`config.mk`:
```
export PLATFORM = ihp-sg13g2
export DESIGN_NAME = target_sequencer_flat
export DESIGN_NICKNAME = d
export VERILOG_FILES = /design/src/rtl/target_sequencer_if.sv /design/src/rtl/target_sequencer.sv /design/src/flat_wrapper.sv
export SDC_FILE = /design/constraint.sdc
export NUM_CORES = 1
export LEC_CHECK = 0
export BUFFER_PORTS_ARGS = -buffer_cell sg13g2_buf_2
export CORE_MARGIN = 20
export CORE_UTILIZATION = 41
export DETAILED_ROUTE_END_ITERATION = 10
export GPL_ROUTABILITY_DRIVEN = 0
export PLACE_DENSITY = 0.68
export SYNTH_ARGS = -nofsm -noshare
export SYNTH_HDL_FRONTEND = slang
export SYNTH_SLANG_ARGS = --single-unit
```
`constraint.sdc`:
```
create_clock -name CLK -period 1.9 [get_ports CLK]
set_input_delay 0.475 -clock CLK [delete_from_list [all_inputs] [get_ports CLK]]
set_output_delay 0.475 -clock CLK [all_outputs]
set_load 0.05 [all_outputs]
```
`src/rtl/target_sequencer_if.sv`:
```
// Sequencer bundle: sweep control, hash-table port, cracker-core port, result record.
// Latency: none (wires only).
// Backpressure: the result record is valid/ready; the cracker port uses start/done pulses.
interface target_sequencer_if;
    // sweep control
    logic         start;
    logic         abort;
    logic [3:0]   first_sel;
    logic [3:0]   last_sel;
    logic         busy;
    logic         sweep_done;
    logic [4:0]   found_count;

    // registered 16-entry hash table
    logic [3:0]   selector;
    logic [127:0] target_in;

    // MD5 cracker core
    logic         cracker_start;
    logic         cracker_abort;
    logic [127:0] cracker_target;
    logic         cracker_done;
    logic         cracker_found;
    logic [31:0]  cracker_word;

    // result record
    logic         res_valid;
    logic         res_ready;
    logic [3:0]   res_sel;
    logic         res_found;
    logic [31:0]  res_word;

    // sequencer side
    modport master (
        input  start, abort, first_sel, last_sel,
        input  target_in,
        input  cracker_done, cracker_found, cracker_word,
        input  res_ready,
        output busy, sweep_done, found_count,
        output selector,
        output cracker_start, cracker_abort, cracker_target,
        output res_valid, res_sel, res_found, res_word
    );

    // environment side: controller, hash table, cracker core, result consumer
    modport slave (
        output start, abort, first_sel, last_sel,
        output target_in,
        output cracker_done, cracker_found, cracker_word,
        output res_ready,
        input  busy, sweep_done, found_count,
        input  selector,
        input  cracker_start, cracker_abort, cracker_target,
        input  res_valid, res_sel, res_found, res_word
    );
endinterface

```
`src/rtl/target_sequencer.sv`:
```
// Walks a 16-entry hash table from first_sel to last_sel (with wrap), launching the cracker per entry.
// Latency: 3 cycles start->cracker_start; 5 cycles per-target overhead beyond cracker run and res_ready stall.
// Backpressure: holds the result record in REPORT until res_ready; abort cancels from any busy state.
module target_sequencer (
    input  logic               CLK,
    input  logic               reset,
    target_sequencer_if.master bus
);

    typedef enum logic [2:0] {
        S_IDLE   = 3'd0,
        S_LOAD   = 3'd1,
        S_LAUNCH = 3'd2,
        S_RUN    = 3'd3,
        S_REPORT = 3'd4,
        S_NEXT   = 3'd5,
        S_FINISH = 3'd6
    } state_t;

    state_t       state_q,     state_d;
    logic         load_ph_q,   load_ph_d;   // 0: table samples selector, 1: table output valid
    logic [3:0]   sel_q,       sel_d;
    logic [3:0]   stop_q,      stop_d;
    logic [127:0] tgt_q,       tgt_d;
    logic [3:0]   res_sel_q,   res_sel_d;
    logic         res_found_q, res_found_d;
    logic [31:0]  res_word_q,  res_word_d;
    logic [4:0]   fcnt_q,      fcnt_d;
    logic         cabort_q,    cabort_d;

    logic abort_hit;

    // abort only matters once a sweep is in flight; IDLE ignores it
    assign abort_hit = bus.abort && (state_q != S_IDLE);

    // state and datapath registers, synchronous active-high reset
    always_ff @(posedge CLK) begin
        if (reset) begin
            state_q     <= S_IDLE;
            load_ph_q   <= 1'b0;
            sel_q       <= 4'd0;
            stop_q      <= 4'd0;
            tgt_q       <= '0;
            res_sel_q   <= 4'd0;
            res_found_q <= 1'b0;
            res_word_q  <= 32'd0;
            fcnt_q      <= 5'd0;
            cabort_q    <= 1'b0;
        end else begin
            state_q     <= state_d;
            load_ph_q   <= load_ph_d;
            sel_q       <= sel_d;
            stop_q      <= stop_d;
            tgt_q       <= tgt_d;
            res_sel_q   <= res_sel_d;
            res_found_q <= res_found_d;
            res_word_q  <= res_word_d;
            fcnt_q      <= fcnt_d;
            cabort_q    <= cabort_d;
        end
    end

    // next-state and datapath updates; abort overrides every other input
    always_comb begin
        state_d     = state_q;
        load_ph_d   = load_ph_q;
        sel_d       = sel_q;
        stop_d      = stop_q;
        tgt_d       = tgt_q;
        res_sel_d   = res_sel_q;
        res_found_d = res_found_q;
        res_word_d  = res_word_q;
        fcnt_d      = fcnt_q;
        cabort_d    = 1'b0;

        if (abort_hit) begin
            state_d   = S_IDLE;
            load_ph_d = 1'b0;
            // the core only has work to cancel once it has been launched;
            // registering the pulse keeps it clear of cracker_start
            cabort_d  = (state_q == S_LAUNCH) || (state_q == S_RUN);
        end else begin
            case (state_q)
                S_IDLE: begin
                    if (bus.start) begin
                        sel_d     = bus.first_sel;
                        stop_d    = bus.last_sel;
                        fcnt_d    = 5'd0;
                        load_ph_d = 1'b0;
                        state_d   = S_LOAD;
                    end
                end

                S_LOAD: begin
                    // first cycle: table registers selector; second: capture its output
                    if (!load_ph_q) begin
                        load_ph_d = 1'b1;
                    end else begin
                        tgt_d     = bus.target_in;
                        load_ph_d = 1'b0;
                        state_d   = S_LAUNCH;
                    end
                end

                S_LAUNCH: begin
                    state_d = S_RUN;
                end

                S_RUN: begin
                    if (bus.cracker_done) begin
                        res_sel_d   = sel_q;
                        res_found_d = bus.cracker_found;
                        res_word_d  = bus.cracker_found ? bus.cracker_word : 32'd0;
                        if (bus.cracker_found && (fcnt_q != 5'd16)) begin
                            fcnt_d = fcnt_q + 5'd1;
                        end
                        state_d = S_REPORT;
                    end
                end

                S_REPORT: begin
                    if (bus.res_ready) begin
                        state_d = S_NEXT;
                    end
                end

                S_NEXT: begin
                    if (sel_q == stop_q) begin
                        state_d = S_FINISH;
                    end else begin
                        // 4-bit add wraps 15 -> 0 for free
                        sel_d     = sel_q + 4'd1;
                        load_ph_d = 1'b0;
                        state_d   = S_LOAD;
                    end
                end

                S_FINISH: begin
                    state_d = S_IDLE;
                end

                default: begin
                    state_d = S_IDLE;
                end
            endcase
        end
    end

    assign bus.selector       = sel_q;
    assign bus.cracker_target = tgt_q;
    assign bus.cracker_start  = (state_q == S_LAUNCH);
    assign bus.cracker_abort  = cabort_q;
    assign bus.res_valid      = (state_q == S_REPORT);
    assign bus.res_sel        = res_sel_q;
    assign bus.res_found      = res_found_q;
    assign bus.res_word       = res_word_q;
    assign bus.busy           = (state_q != S_IDLE);
    assign bus.sweep_done     = (state_q == S_FINISH);
    assign bus.found_count    = fcnt_q;

    // launch and cancel to the core are mutually exclusive
    a_start_abort_excl: assert property (@(posedge CLK) disable iff (reset)
        !(bus.cracker_start && bus.cracker_abort));

    // at most one find per table entry
    a_fcnt_bound: assert property (@(posedge CLK) disable iff (reset)
        fcnt_q <= 5'd16);

    // an unaccepted record stays put unless the sweep is aborted
    a_res_hold: assert property (@(posedge CLK) disable iff (reset)
        (bus.res_valid && !bus.res_ready && !bus.abort)
        |=> (bus.res_valid && $stable({res_sel_q, res_found_q, res_word_q})));

    // the target only moves when leaving LOAD
    a_tgt_only_in_load: assert property (@(posedge CLK) disable iff (reset)
        (state_q != S_LOAD) |=> $stable(tgt_q));

endmodule

```
`src/flat_wrapper.sv`:
```
// flat-port wrapper written by rule: the top's interface ports become plain ports
module target_sequencer_flat 
  (CLK, reset, bus_start, bus_abort, bus_first_sel, bus_last_sel, bus_target_in, bus_cracker_done, bus_cracker_found, bus_cracker_word, bus_res_ready, bus_busy, bus_sweep_done, bus_found_count, bus_selector, bus_cracker_start, bus_cracker_abort, bus_cracker_target, bus_res_valid, bus_res_sel, bus_res_found, bus_res_word);
  target_sequencer_if bus_i ();
  input  logic CLK;
  input  logic reset;
  input wire logic [$bits(bus_i.start)-1:0] bus_start;
  input wire logic [$bits(bus_i.abort)-1:0] bus_abort;
  input wire logic [$bits(bus_i.first_sel)-1:0] bus_first_sel;
  input wire logic [$bits(bus_i.last_sel)-1:0] bus_last_sel;
  input wire logic [$bits(bus_i.target_in)-1:0] bus_target_in;
  input wire logic [$bits(bus_i.cracker_done)-1:0] bus_cracker_done;
  input wire logic [$bits(bus_i.cracker_found)-1:0] bus_cracker_found;
  input wire logic [$bits(bus_i.cracker_word)-1:0] bus_cracker_word;
  input wire logic [$bits(bus_i.res_ready)-1:0] bus_res_ready;
  output wire logic [$bits(bus_i.busy)-1:0] bus_busy;
  output wire logic [$bits(bus_i.sweep_done)-1:0] bus_sweep_done;
  output wire logic [$bits(bus_i.found_count)-1:0] bus_found_count;
  output wire logic [$bits(bus_i.selector)-1:0] bus_selector;
  output wire logic [$bits(bus_i.cracker_start)-1:0] bus_cracker_start;
  output wire logic [$bits(bus_i.cracker_abort)-1:0] bus_cracker_abort;
  output wire logic [$bits(bus_i.cracker_target)-1:0] bus_cracker_target;
  output wire logic [$bits(bus_i.res_valid)-1:0] bus_res_valid;
  output wire logic [$bits(bus_i.res_sel)-1:0] bus_res_sel;
  output wire logic [$bits(bus_i.res_found)-1:0] bus_res_found;
  output wire logic [$bits(bus_i.res_word)-1:0] bus_res_word;
  assign bus_i.start = bus_start;
  assign bus_i.abort = bus_abort;
  assign bus_i.first_sel = bus_first_sel;
  assign bus_i.last_sel = bus_last_sel;
  assign bus_i.target_in = bus_target_in;
  assign bus_i.cracker_done = bus_cracker_done;
  assign bus_i.cracker_found = bus_cracker_found;
  assign bus_i.cracker_word = bus_cracker_word;
  assign bus_i.res_ready = bus_res_ready;
  assign bus_busy = bus_i.busy;
  assign bus_sweep_done = bus_i.sweep_done;
  assign bus_found_count = bus_i.found_count;
  assign bus_selector = bus_i.selector;
  assign bus_cracker_start = bus_i.cracker_start;
  assign bus_cracker_abort = bus_i.cracker_abort;
  assign bus_cracker_target = bus_i.cracker_target;
  assign bus_res_valid = bus_i.res_valid;
  assign bus_res_sel = bus_i.res_sel;
  assign bus_res_found = bus_i.res_found;
  assign bus_res_word = bus_i.res_word;
  target_sequencer u_core (.CLK(CLK), .reset(reset), .bus(bus_i));
endmodule
```
# Word-level counts from Yosys, hierarchy flattened
# Cells that the tools add are included.
# op_classes
n_lt_le_gt_ge	0
add_sub_neg	2
multipliers	0
shift	0
muxes	18
n_bitwise	1
div	0
reduce_logical	17
eq_ne	14
# ops
cell	count
32-bit two-way mux	1
3-bit case mux with 6 select lines	1
3-bit two-way mux	5
5-bit two-way mux	3
3-bit AND reduction	4
2-bit != test (second input constant)	5
5-bit case mux with 2 select lines	1
3-bit == test (second input constant)	3
4-bit two-way mux	2
4-bit case mux with 2 select lines	1
4-bit AND reduction	2
3-bit by 2-bit == test with 1-bit output (second input constant)	2
3-bit nonzero test	2
5-bit by 1-bit adder with 5-bit output (second input constant)	1
5-bit != test (second input constant)	1
5-bit AND reduction	1
4-bit by 1-bit adder with 4-bit output (second input constant)	1
4-bit == test	1
2-bit nonzero test	2
2-bit OR reduction	2
3-bit by 1-bit == test with 1-bit output (second input constant)	1
3-bit zero test	1
1-bit two-way mux	3
1-bit case mux with 3 select lines	1
other kinds (4)	5
# totals
out_inout_bits	179
elab_cells	62
ff_bits	183
inputBits	175
memories	0
latch_bits	0
ram_bits	0
rom_bits	0

# Longest topological paths before layout
# Gate-level depths: netlist of run 1.
# logic_depth
ltp_word	5
depth_mapped	8
mapped_depth_nobuf	5

# Worst setup path after synthesis of run 1
# Ideal clock, no wire load.
# synth_path
path_type	register -> output
startpoint	register u_core.state_q[2]
endpoint	output port bus_res_valid
required_ps	1425
path_stages_with_launch	4
arrival_time_ps	911
setup_slack_ps	514
n_path_buf	1
cell_sequence	dfrbpq_1 -> buf_16 -> inv_1 -> nor3_1
# synth_via
elab_chain_cells	1
# synth_lines
element	line	text
start, declared	target_sequencer.sv:20	state_t state_q, state_d;
start signal, assigned	target_sequencer.sv:50	state_q <= state_d;
3-bit == test	target_sequencer.sv:153	assign bus.res_valid = (state_q == S_REPORT);
end, declared	flat_wrapper.sv:23	output wire logic [$bits(bus_i.res_valid)-1:0] bus_res_valid;
# Every way passes these cells.

# Worst setup path in the final report of run 1
# layout_path
startpoint	register u_core.state_q[1]
endpoint	output port bus_busy
# layout_via
elab_chain_cells	1
# layout_lines
element	line	text
3-bit nonzero test	target_sequencer.sv:157	assign bus.busy = (state_q != S_IDLE);
end, declared	flat_wrapper.sv:16	output wire logic [$bits(bus_i.busy)-1:0] bus_busy;
# Every way passes these cells.

==> results of run 1 <==
[kinds of logic (layout without fill, tap and decap cells)]
kind of cell | count (synthesis) | after routing | share of synthesized area, %
AO/OA/AOI/OAI | 203 | 203 | 15.2
flip-flops | 183 | 183 | 54.1
AND/OR/NAND/NOR | 403 | 403 | 21.6
other | 1 | 183 | 0.0438
buffers and inverters | 79 | 524 | 8.53
multiplexers | 1 | 1 | 0.110
XOR/XNOR | 4 | 4 | 0.350
[worst paths after layout]
check | from | end | slack, ns | depth (start not counted)
min reg2reg | u_core.bus.res_word[24] | u_core.bus.res_word[24] | 0.29 | 2
max reg2reg | u_core.state_q[0] | u_core.bus.cracker_target[54] | 0.48 | 8
max | u_core.state_q[1] | bus_busy | 0.28 | 4
min | bus_target_in[77] | u_core.bus.cracker_target[77] | 0.26 | 3
[synth_stat cells]
library cell	n	share of area (%)
sg13g2_nor2b_2	1	0.077
sg13g2_nor2_1	12	0.53
sg13g2_dfrbpq_1	183	54
sg13g2_mux2_1	1	0.11
sg13g2_buf_2	8	0.44
sg13g2_buf_4	19	1.7
sg13g2_tiehi	1	0.044
sg13g2_and2_1	5	0.27
sg13g2_nand2b_2	1	0.088
sg13g2_nand3b_1	4	0.31
sg13g2_nor2_2	1	0.066
sg13g2_nor3_2	3	0.30
sg13g2_or2_1	3	0.16
sg13g2_buf_16	15	4.1
sg13g2_nand2_1	194	8.5
sg13g2_inv_8	1	0.11
sg13g2_buf_1	24	1.1
sg13g2_nor4_1	3	0.20
sg13g2_and4_1	2	0.18
sg13g2_buf_8	7	1.0
sg13g2_a21oi_1	62	3.4
sg13g2_nor2b_1	3	0.16
sg13g2_nand3_1	36	2.0
sg13g2_xnor2_1	4	0.35
sg13g2_a22oi_1	3	0.20
sg13g2_and3_1	2	0.15
sg13g2_nor3_1	6	0.33
sg13g2_inv_1	5	0.16
sg13g2_nand2b_1	1	0.055
sg13g2_nand4_1	4	0.26
sg13g2_o21ai_1	14	0.77
sg13g2_or3_1	1	0.077
sg13g2_a21oi_2	124	11
sg13g2_nand2_2	121	8.0
[area by class of cell]
class                      count  share of cell area, %
multi-input combinational    611                   28.0
inverter                       6                  0.205
sequential                   183                   40.5
clock inverter                 9                  0.222
tie                          183                   6.01
clock buffer                  49                   6.80
timing repair buffer         460                   18.3
[power by group through the flow]
stage	Sequential (mW)	Combinational, mW	Clock [mW]
final	5.47	1.05	3.76
after global routing	5.48	1.13	4.01
after CTS	5.47	1.05	3.83
after detailed placement	5.52	1.04	0
after global placement	5.52	1.03	0
after floorplan	5.66	0.651	0
[worst max-delay path: stages, from the launching register on]
cell and delay [ns]:
sg13g2_dfrbpq_1 0.24, sg13g2_buf_1 0.17, sg13g2_nor3_2 0.12, sg13g2_inv_1 0.09, sg13g2_buf_2 0.16
[per-stage QoR]
step	worst slack, ns	utilization, %
floorplan	0.514	-
global placement	0.347	52.1
detailed placement	0.316	52.1
CTS	0.250	56.1
global route	0.198	56.1
finish	0.283	56.1
[registers in the layout, summed over array words and instances (netlist names)]
name and cells:
u_core.bus.cracker_abort 1, u_core.state_q 3, u_core.bus.found_count 5, u_core.stop_q 4, u_core.load_ph_q 1, u_core.bus.res_word 32
u_core.bus.res_found 1, u_core.bus.selector 4, u_core.bus.cracker_target 128, u_core.bus.res_sel 4
[layout by cell type, fill, tap and decap left out, drive strengths merged, types with 2 or more instances in the layout]
cell	n
a21oi	186
nor4	3
or2	3
inv	15
and4	2
nor2b	4
nand2b	2
xnor2	4
nand4	4
nand3b	4
nand2	315
nand3	36
nor2	13
a22oi	3
nor3	9
and2	5
and3	2
buf	509
dfrbpq	183
tiehi	183
o21ai	14
[metal layers]
| metal | routed length, um | track usage, % | part of all wire, % | vias to the layer above |
|---|---|---|---|---|
| Metal1 | - | - | - | 4092 |
| Metal4 | 442 | 0 | 1.1 | 0 |
| Metal2 | 20300 | 20.8 | 50 | 3285 |
| Metal3 | 19500 | 15.6 | 48 | 58 |
| Metal5 | 0 | 0 | 0 | - |
==> results summary, run 1 <==
The flow ran to the end, but the final reports show violations. The checks that failed: max-fanout violations. Registers take ~9000 sq um. The starting density of the core came out at approximately 42%. The largest net degree at the start of global routing came out at 17. The routed via count is ~7.4k. The per-cell via count in the routed design came out at slightly below 5. The worst pin sits at a relative slew slack of between 80 and 90%.

The total of hold buffers inserted after clock tree synthesis is 0. Clock skew on the completed layout was measured at around 0.019 ns. The clock net in this run drives a total of 183 sinks. The area overhead of the layout relative to synthesis is 33.5%. In the final layout, the share of cells above drive strength 1 is between 40% and 50%.

The total grt overflow came out at 0. The count of pins over their slew limit is 0. The wire length of the first global-routing pass came out at between 50 and 60 mm.

The final cell count without fillers is around 1.5k. The clock slew at the register clock pins of the worst setup and hold paths is ~0.03 ns. The sequential power share is a little over half. The kind of path behind the tightest hold check is in2reg.

The number of nets at the end of the flow came out at 1669. Fill cells in the final layout number about 2.2k. The number of hold violations in the final report came to 0.

The via count of the first global-routing pass came out at 8165. The sequential cell area fraction in the yosys report came out at between 50 and 60%. The deepest clock path buffer count is 3. The die outline area is 58100 sq um. The worst setup path is of the reg2out kind. The number of buffers added on ports came out at around 350. Once the clock tree was built, the setup fixing pass inserted 0 buffers. In this run switching power makes up between 10% and 20% of total power. The detailed-route wire length per cell is 26.8 um. The worst setup path is captured at a primary output.

The number of design-rule violations left by the first detailed-router iteration came out at between 300 and 400. At the later pin of the worst-skew pair, clock insertion delay measures 0.38 ns. The initial antenna violation count came to 0. Power spread over the standard cell area amounts to roughly 460 nW/um^2. The horizontal extent of the die came out at roughly 240 um.

Summed over all layers, the routed wires come to between 40 and 50 mm. In this run, placement finished with an instance count of about 1.4k. The cell-internal power is around 8.3 mW. The synthesized area per cell came out at approximately 19 sq um. The completed layout was analyzed and its total power is around 10 mW. The final clock period utilization by the worst path came out at 85.1%. In this run the vertical extent of the chip is roughly 240 um. The power share of the clock group is between 30% and 40%. The synthesized netlist cell count came out at between 800 and 900. The final hold slack came out at between 0.2 and 0.3 ns. The worst setup path is launched from a flop. Clock tree synthesis inserted a total of a little under 50 buffers. For this run, design rule violations remaining after detail routing come to 0.

The count of synthesis-stage warnings from yosys came out at 1. The number of gates resized after CTS is 0. Setup violations remaining at the end of the flow were counted as 0. The netlist uses 34 different library cells. The leakage power of the design came out at ~1200 nW. The placeable core region is around 39000 sq um. The peak ir drop on the vdd network is between 15 and 20 mV. The synthesized area is between 15000 and 20000 sq um. At the pin with the least slew margin, the transition time is 0.484 ns.

The number of flip-flops and latches in the synthesized netlist is approximately 180. The count of nets left with antenna violations after detail routing came out at 0. Once layout is done, the placed cells without fillers occupy between 20000 and 25000 sq um. The H-tree generated during clock tree synthesis spans 5 levels. The number of detailed-routing iterations run before antenna repair is 4. The data arrival time of the critical path came out at approximately 1.1 ns. The wire-length estimate of the detail-placed layout is roughly 33 mm. Setup repair after global routing left no endpoint under its margin. The number of top-level design ports is about 350. The biggest fanout along the worst timing path is 8. The floorplan has 52 rows.

The fmax came out at just over 600 MHz. The number of tap cells added at floorplan is 0. Setup total negative slack on the finished layout was measured at 0 ns. At the worst endpoint, the required time is 1.42 ns. 0 antenna diodes ended up in the layout. TritonCTS built the clock tree.

The max capacitance violation total came out at 0. The number of max-fanout violations in the final report was 1. In the final layout, the multi-input gates occupy about 6200 sq um. The time the worst path needs with I/O delays and setup came out at between 1.5 and 2 ns. The combinational power share is about 10%. After detailed placement, the total cell area comes to between 20000 and 25000 sq um. The cell sitting at the root of the clock tree is a sg13g2_buf_8. The global-route usage over all layers came out at 8.98%. The switching component of the power is around 2.0 mW.
No activity file was read; power rests on OpenSTA's default activity.
==> run 2: changes to the inputs <==
CELL_PAD_IN_SITES_DETAIL_PLACEMENT = 0   (was default)
CELL_PAD_IN_SITES_GLOBAL_PLACEMENT = 1   (was default)
PLACE_DENSITY = default   (was 0.68)
PLACE_DENSITY_LB_ADDON = 0.1   (was default)
==> results summary, run 2 (same netlist as run 1, synthesis figures left out) <==
The max capacitance violation total was 0 (unchanged). TritonCTS built the clock tree. The biggest fanout along the worst timing path is 8 (unchanged). The number of tap cells added at floorplan came out at 0 (unchanged). Setup repair after global routing left no endpoint under its margin.

The setup violation total in the final timing report came to 0 (unchanged). The total of hold buffers inserted after clock tree synthesis is 0 (unchanged). The worst slew margin relative to its limit came out at 81.0% (+0.29 points). The critical path in this run is classified as reg2out. The endpoint class of the critical path is a primary output. The post-CTS repair timing setup buffer count is 0 (unchanged). The number of buffers added on ports came out at 353 (unchanged). The per-cell via count in the routed design came out at 4.96 (+0.19%). The initial antenna violation count came to 0 (unchanged). The wire length of the first global-routing pass came out at 59.9 mm (+1.3%). The die height is 241 um (unchanged). The global routing Metal4 resource utilization was 0% (unchanged). The deepest clock path buffer count is 3 (unchanged).

The final clock period utilization by the worst path is 85.2% (+0.12 points). The worst clock skew is 0.00515 ns (-0.0138 ns). The number of max-fanout violations in the final report is 1 (unchanged). The half-perimeter wire length of the detailed placement result came out at 33.7 mm (+1.5%). The placeable core region is 39400 sq um (unchanged).

The clock buffer count from CTS is 49 (unchanged). The horizontal extent of the die is 241 um (unchanged). The time the worst path needs with I/O delays and setup is 1.62 ns (+0.00229 ns). The data required time at the worst endpoint is 1.42 ns (about the same). The fill cell total of the finished layout is 2270 (+3.6%).

The starting density of the core is 42.0% (unchanged). The area overhead of the layout relative to synthesis is 33.6%. The H-tree depth reported by CTS came out at 5 (unchanged). The tree is rooted in a sg13g2_buf_8. The kind of path behind the tightest hold check is in2reg. The flow ran to the end, but the final reports show violations.

The count of nets left with antenna violations after detail routing came out at 0 (unchanged). The via count of the first global-routing pass came out at 8254 (+1.1%). Leaving out fill and tap cells, the most frequent cell in the layout is sg13g2_buf_2. The die outline area is 58100 sq um (unchanged). In the layout the commonest cells are sg13g2_buf_2 (365), sg13g2_nand2_1 (194), sg13g2_dfrbpq_1 (183), sg13g2_tiehi (183), sg13g2_a21oi_2 (124). The detailed-route wire length per cell is 27.1 um (+0.99%). The global-route Metal2 utilization is 21.9% (+1.1 points). The global-route usage over all layers was 9.12% (+0.14 points).

The largest net degree at the start of global routing is 17 (unchanged). The clock slew at the register clock pins of the worst setup and hold paths is 0.03 ns (about the same). The power per unit of standard cell area was 464 nW/um^2 (-0.20%). The final hold slack came out at 0.267 ns (+0.00738 ns). The Metal3 usage came out at 15.3% (-0.37 points). STA classifies the critical path startpoint as a flop. The proportion of layout cells with a drive suffix above 1 came to 44.7% (-0.40 points). The number of hold violations in the final report came to 0 (unchanged). In this run the most used layer during global routing was Metal2. The total grt overflow was 0 (unchanged). The number of design-rule violations left by the first detailed-router iteration is 243 (-25%). The checks that failed: max-fanout violations. The data arrival time of the critical path was 1.14 ns (about the same). The antenna diode count came out at 0 (unchanged). The number of detailed-routing iterations run before antenna repair came out at 4 (unchanged). The number of top-level design ports is 354 (unchanged). The routed via count came out at 7449 (+0.19%). The number of sinks on the clock net is 183 (unchanged).

The leakage power of the design is 1200 nW (-1.3%). The source-to-sink clock delay at the later pin of the worst-skew pair is 0.37 ns (about the same). The number of gates resized after CTS is 0 (unchanged).

The aggregate negative setup slack came out at 0 ns (unchanged). The count of pins over their slew limit came to 0 (unchanged). The reg2reg setup slack is 0.54 ns (+0.06 ns). The number of nets at the end of the flow is 1669 (unchanged). The peak ir drop on the vdd network was 16.0 mV (-7.1%). The flip-flop count of the largest register, all copies and words added came to 128 (unchanged).

The total detailed-routing wirelength is 40.7 mm (+0.99%). The actual slew at the worst max-slew pin was 0.477 ns (-0.00738 ns). The post-route DRC violation count came to 0 (unchanged). The fmax is 618 MHz (-0.14%). The number of cell rows came out at 52 (unchanged).
-- run 2: per-stage QoR --
step                      total power, mW  util, %  instance area, sq um  setup WS, ns  std cells
after global routing                 10.6     56.1                 22100         0.155       1501
after detailed placement             6.57     52.2                 20600         0.288       1443
after CTS                            10.3     56.1                 22100         0.245       1501
final                                10.3     56.1                 22100         0.281       1501
after floorplan                      6.31        -                 17900         0.514       1056
after global placement               6.57     52.2                 20600         0.305       1443
-- run 2: path summary, 6_finish.rpt --
check,startpoint,endpoint,depth (start not counted)
worst max-delay path,u_core.state_q[1],bus_busy,4
worst min register to register,u_core.bus.res_word[2],u_core.bus.res_word[2],2
worst max register to register,u_core.state_q[1],u_core.bus.res_word[4],6
worst min-delay path,bus_target_in[31],u_core.bus.cracker_target[31],3
-- run 2: cell type report --
| class | instances | area (sq um) | share of cell area, % |
|---|---|---|---|
| clock buffer | 49 | 1500 | 6.79 |
| multi-input combinational | 611 | 6180 | 27.9 |
| timing repair buffer | 460 | 4060 | 18.4 |
| sequential | 183 | 8960 | 40.5 |
| tie | 183 | 1330 | 6.00 |
| clock inverter | 9 | 49.0 | 0.221 |
| inverter | 6 | 45.4 | 0.205 |
-- run 2: power by group --
group	internal (mW)	switching, mW
logic	0.350	0.697
registers	5.40	0.0660
clock network	2.51	1.24
-- run 2: routing by layer --
layer / routed length, um / share of wire, % / vias up
Metal5: 0 / 0 / -
Metal4: 253 / 0.62 / 0
Metal3: 19000 / 47 / 47
Metal2: 21400 / 53 / 3308
Metal1: - / - / 4094
-- run 2: critical path: stages (launching register included) --
cell	delay (ns)
sg13g2_dfrbpq_1	0.23
sg13g2_buf_1	0.18
sg13g2_nor3_2	0.12
sg13g2_inv_1	0.09
sg13g2_buf_2	0.16
==> run 3: changes to the inputs <==
ABC_AREA = 1   (was default)
BUFFER_PORTS_ARGS = -buffer_cell sg13g2_buf_4   (was -buffer_cell sg13g2_buf_2)
==> results summary, run 3 <==
The cell-internal power is 8.98 mW (+8.7%). The deepest clock path buffer count came to 3 (unchanged). The aggregate negative setup slack came out at 0 ns (unchanged). The startpoint identified for the worst hold timing path is reset.

The biggest fanout along the worst timing path is 6 (-2). The number of cell rows came out at 49 (-5.8%). The synthesized area per cell is 17.4 sq um (-8.4%). On the critical path, the stage with the largest delay is an instance of sg13g2_dfrbpq_1. The clock buffer count from CTS came out at 49 (unchanged). The fmax is 644 MHz (+4.4%). The kind of path behind the tightest hold check is in2reg. The startpoint identified for the worst register-to-register timing path is u_core.state_q[0].

The wire length of the first global-routing pass came out at 54.2 mm (-9.6%). The number of buffers added on ports was 353 (unchanged). The leakage power of the design was 960 nW (-20%). The max capacitance violation total was 0 (unchanged). The flip-flop count of the largest register, all copies and words added is 128 (unchanged).

The final clock period utilization by the worst path is 81.7% (-3.6 points). The fill cell total of the finished layout is 1800 (-21%). The switching part of the total power was 22.7% (+3.2 points). Sorting the synthesized cells by how often they occur yields sg13g2_dfrbpq_1 (183), sg13g2_inv_1 (152), sg13g2_a21oi_1 (149). Setup repair after global routing left no endpoint under its margin. The setup violation total in the final timing report is 0 (unchanged).

The synthesized netlist cell count came out at 852 (-2.5%). The count of nets left with antenna violations after detail routing came to 0 (unchanged). The endpoint class of the critical path is a primary output. The starting density of the core came to 42.1% (+0.12 points). The global-route usage over all layers came out at 9.16% (+0.046 points). Walking the worst path, the cells encountered are buf_1 -> nor2_2 -> nand2_1 -> inv_1 -> buf_4. The horizontal extent of the die was 230 um (-4.6%). The detailed-route wire length per cell came to 25.5 um (-6.1%). The area of placed instances came out at 21100 sq um (+2.4%).

The power share of the clock group came out at 32.1% (-4.4 points). The worst setup path is launched from a flop. Tracing the worst setup path back leads to its startpoint at u_core.state_q[0]. The number of max-fanout violations in the final report came out at 1 (unchanged). The run finished, with violations left. The per-cell via count in the routed design came to 4.88 (-1.6%). The final hold slack came to 0.264 ns (-0.00282 ns). Leaving out fill and tap cells, the most frequent cells in the layout are sg13g2_buf_4 (356), sg13g2_dfrbpq_1 (183), sg13g2_tiehi (183), sg13g2_inv_1 (161), sg13g2_a21oi_1 (149).

The sequential cell area fraction in the yosys report is 60.6% (+6.5 points). Compared with the post-synthesis result, the final layout area differs by 53.0%. The clock slew at the register clock pins of the worst setup and hold paths is 0.03 ns (about the same). The switching component of the power came out at 2.64 mW (+32%).

The number of design-rule violations left by the first detailed-router iteration came out at 330 (+36%). TritonCTS built the clock tree. The worst slew margin relative to its limit came out at 90.3% (+9.3 points).

The source-to-sink clock delay at the later pin of the worst-skew pair came out at 0.37 ns (about the same). The number of top-level design ports came to 354 (unchanged). The die height came out at 230 um (-4.6%). The number of nets at the end of the flow is 1644 (-1.5%). The largest net degree at the start of global routing is 17 (unchanged).

The time the worst path needs with I/O delays and setup is 1.55 ns (-0.0676 ns). The actual slew at the worst max-slew pin is 0.243 ns (-0.234 ns). The number of flip-flops and latches in the synthesized netlist was 183 (unchanged). The data required time at the worst endpoint was 1.42 ns (about the same).

The final worst setup slack is 0.348 ns (+0.0676 ns). The routed via count came out at 7209 (-3.2%). The antenna diode count is 0 (unchanged). The synthesized area is 14800 sq um (-11%). The fraction of the mapped netlist area in compound gates is 20.2% (+5.0 points). The via count of the first global-routing pass came out at 7594 (-8.0%).

The worst slack at placement is 0.346 ns (+0.0580 ns). The post-CTS repair timing setup buffer count is 0 (unchanged). The final design area excluding fillers came out at 22600 sq um (+2.3%). Grouping stages by cell kind, the critical path spends the most delay in buffers and inverters. The combinational power share is 17.4% (+7.2 points). The data arrival time of the critical path is 1.08 ns (-0.06 ns).

The simple-gate area share of the yosys netlist came out at 6.57% (-15 points). The multiplexer share of the synthesized area came to 0% (-0.11 points). The total grt overflow is 0 (unchanged). The largest stage delay on the critical path is 0.20 ns (-0.03 ns).

The total of hold buffers inserted after clock tree synthesis came out at 0 (unchanged). The die outline area came out at 52900 sq um (-9.0%). The xor and xnor fraction of the mapped netlist area is 0.687% (+0.34 points).

The worst clock skew is 0.00919 ns (+0.00405 ns). The total detailed-routing wirelength came out at 37.6 mm (-7.7%). The count of synthesis-stage warnings from yosys is 1 (unchanged). The initial antenna violation count was 0 (unchanged).

The distinct cell type count of the synthesized netlist came to 27 (-21%). The sum of buffers and inverters on the critical path came out at 3 (unchanged). The half-perimeter wire length of the detailed placement result was 31.5 mm (-6.7%).

The number of detailed-routing iterations run before antenna repair is 4 (unchanged). CTS placed an instance of sg13g2_buf_8 at the clock tree root. The peak ir drop on the vdd network was 19.5 mV (+22%). The post-route DRC violation count is 0 (unchanged).

The area share of the largest cell type after synthesis came out at 60.6% (+6.5 points). The sequential power share is 50.5% (-2.8 points). The number of hold violations in the final report came to 0 (unchanged).

The proportion of layout cells with a drive suffix above 1 is 29.0% (-16 points). The cell type with the highest aggregate area in the netlist is sg13g2_dfrbpq_1. Among all flip-flop cells after synthesis, the most frequent one is sg13g2_dfrbpq_1. The count of pins over their slew limit came to 0 (unchanged). In the post-synthesis netlist, the biggest area contributors are sg13g2_dfrbpq_1 (61%), sg13g2_a21oi_1 (9.1%), sg13g2_o21ai_1 (8.7%). The number of tap cells added at floorplan came out at 0 (unchanged). The most common cell in the netlist is sg13g2_dfrbpq_1. The number of gates resized after CTS was 0 (unchanged). The H-tree depth reported by CTS came to 5 (unchanged). The number of sinks on the clock net was 183 (unchanged). The main combinational cell family by area after synthesis is compound AO/OA/AOI/OAI gates. The checks that failed: max-fanout violations.

Leaving out fill and tap cells, the most frequent cell in the layout is sg13g2_buf_4. The kind of critical path is reg2out. The placeable core region is 35100 sq um (-11%).

The power per unit of standard cell area came out at 513 nW/um^2 (+11%).
## run 3: changes by cell type after synthesis, sizes merged, moves of 4 or more
cell,delta
nand2,-288
inv,+150
and2,-5
nand3,-29
buf,-8
nand3b,-4
a21oi,-37
a22oi,+29
nor2,+46
o21ai,+128
## run 3: cell type report
class / count / area (sq um) / share of cell area [%]
clock inverters: 9 / 49.0 / 0.216
clock buffers: 49 / 1500 / 6.64
repair buffers: 449 / 5870 / 25.9
flip-flops and latches: 183 / 8960 / 39.6
inverters: 156 / 864 / 3.81
tie cells: 183 / 1330 / 5.87
multi-input cells: 447 / 4060 / 17.9
## run 3: logic make-up after synthesis
kind of cell	after synthesis
buffers and inverters	221
other	1
DFF	183
AOI/OAI and AO/OA	323
and+or+nand+nor	117
xor gates and xnor gates	7
## run 3: power groups by stage
| stage | sequential, mW | clock (mW) | combinational, mW |
|---|---|---|---|
| floorplan | 6.31 | 0 | 0.894 |
| global placement | 5.91 | 0 | 2.01 |
| detailed placement | 5.92 | 0 | 2.02 |
| CTS | 5.88 | 3.79 | 2.03 |
| global route | 5.90 | 3.94 | 2.19 |
| finish | 5.87 | 3.73 | 2.02 |
## run 3: per-stage QoR
stage	power, mW	cells	util (%)
after floorplan	7.20	1034	-
after global placement	7.93	1418	60.0
after detailed placement	7.95	1418	60.0
after CTS	11.7	1476	64.5
after global routing	12.0	1476	64.5
final	11.6	1476	64.5
## run 3: per-layer routing
layer,wire [um],global-route usage (%)
Metal5,0,0
Metal4,584,0.167
Metal2,19400,21.7
Metal3,17600,15.4
## run 3: final timing paths
kind | to | slack, ns | cells past startpoint
hold / removal | u_core.bus.res_word[11] | 0.26 | 2
setup / recovery | bus_res_valid | 0.35 | 5
setup reg to reg | u_core.bus.cracker_target[104] | 0.36 | 11
hold reg to reg | u_core.bus.cracker_target[107] | 0.29 | 2
## run 3: worst register-to-register path: cells and delay by family, from the launching register on
family | cells | stage delay [ns]
AND/OR/NAND/NOR | 4 | 0.33
AO/OA/AOI/OAI | 2 | 0.18
flip-flops | 1 | 0.21
buffers and inverters | 5 | 0.71
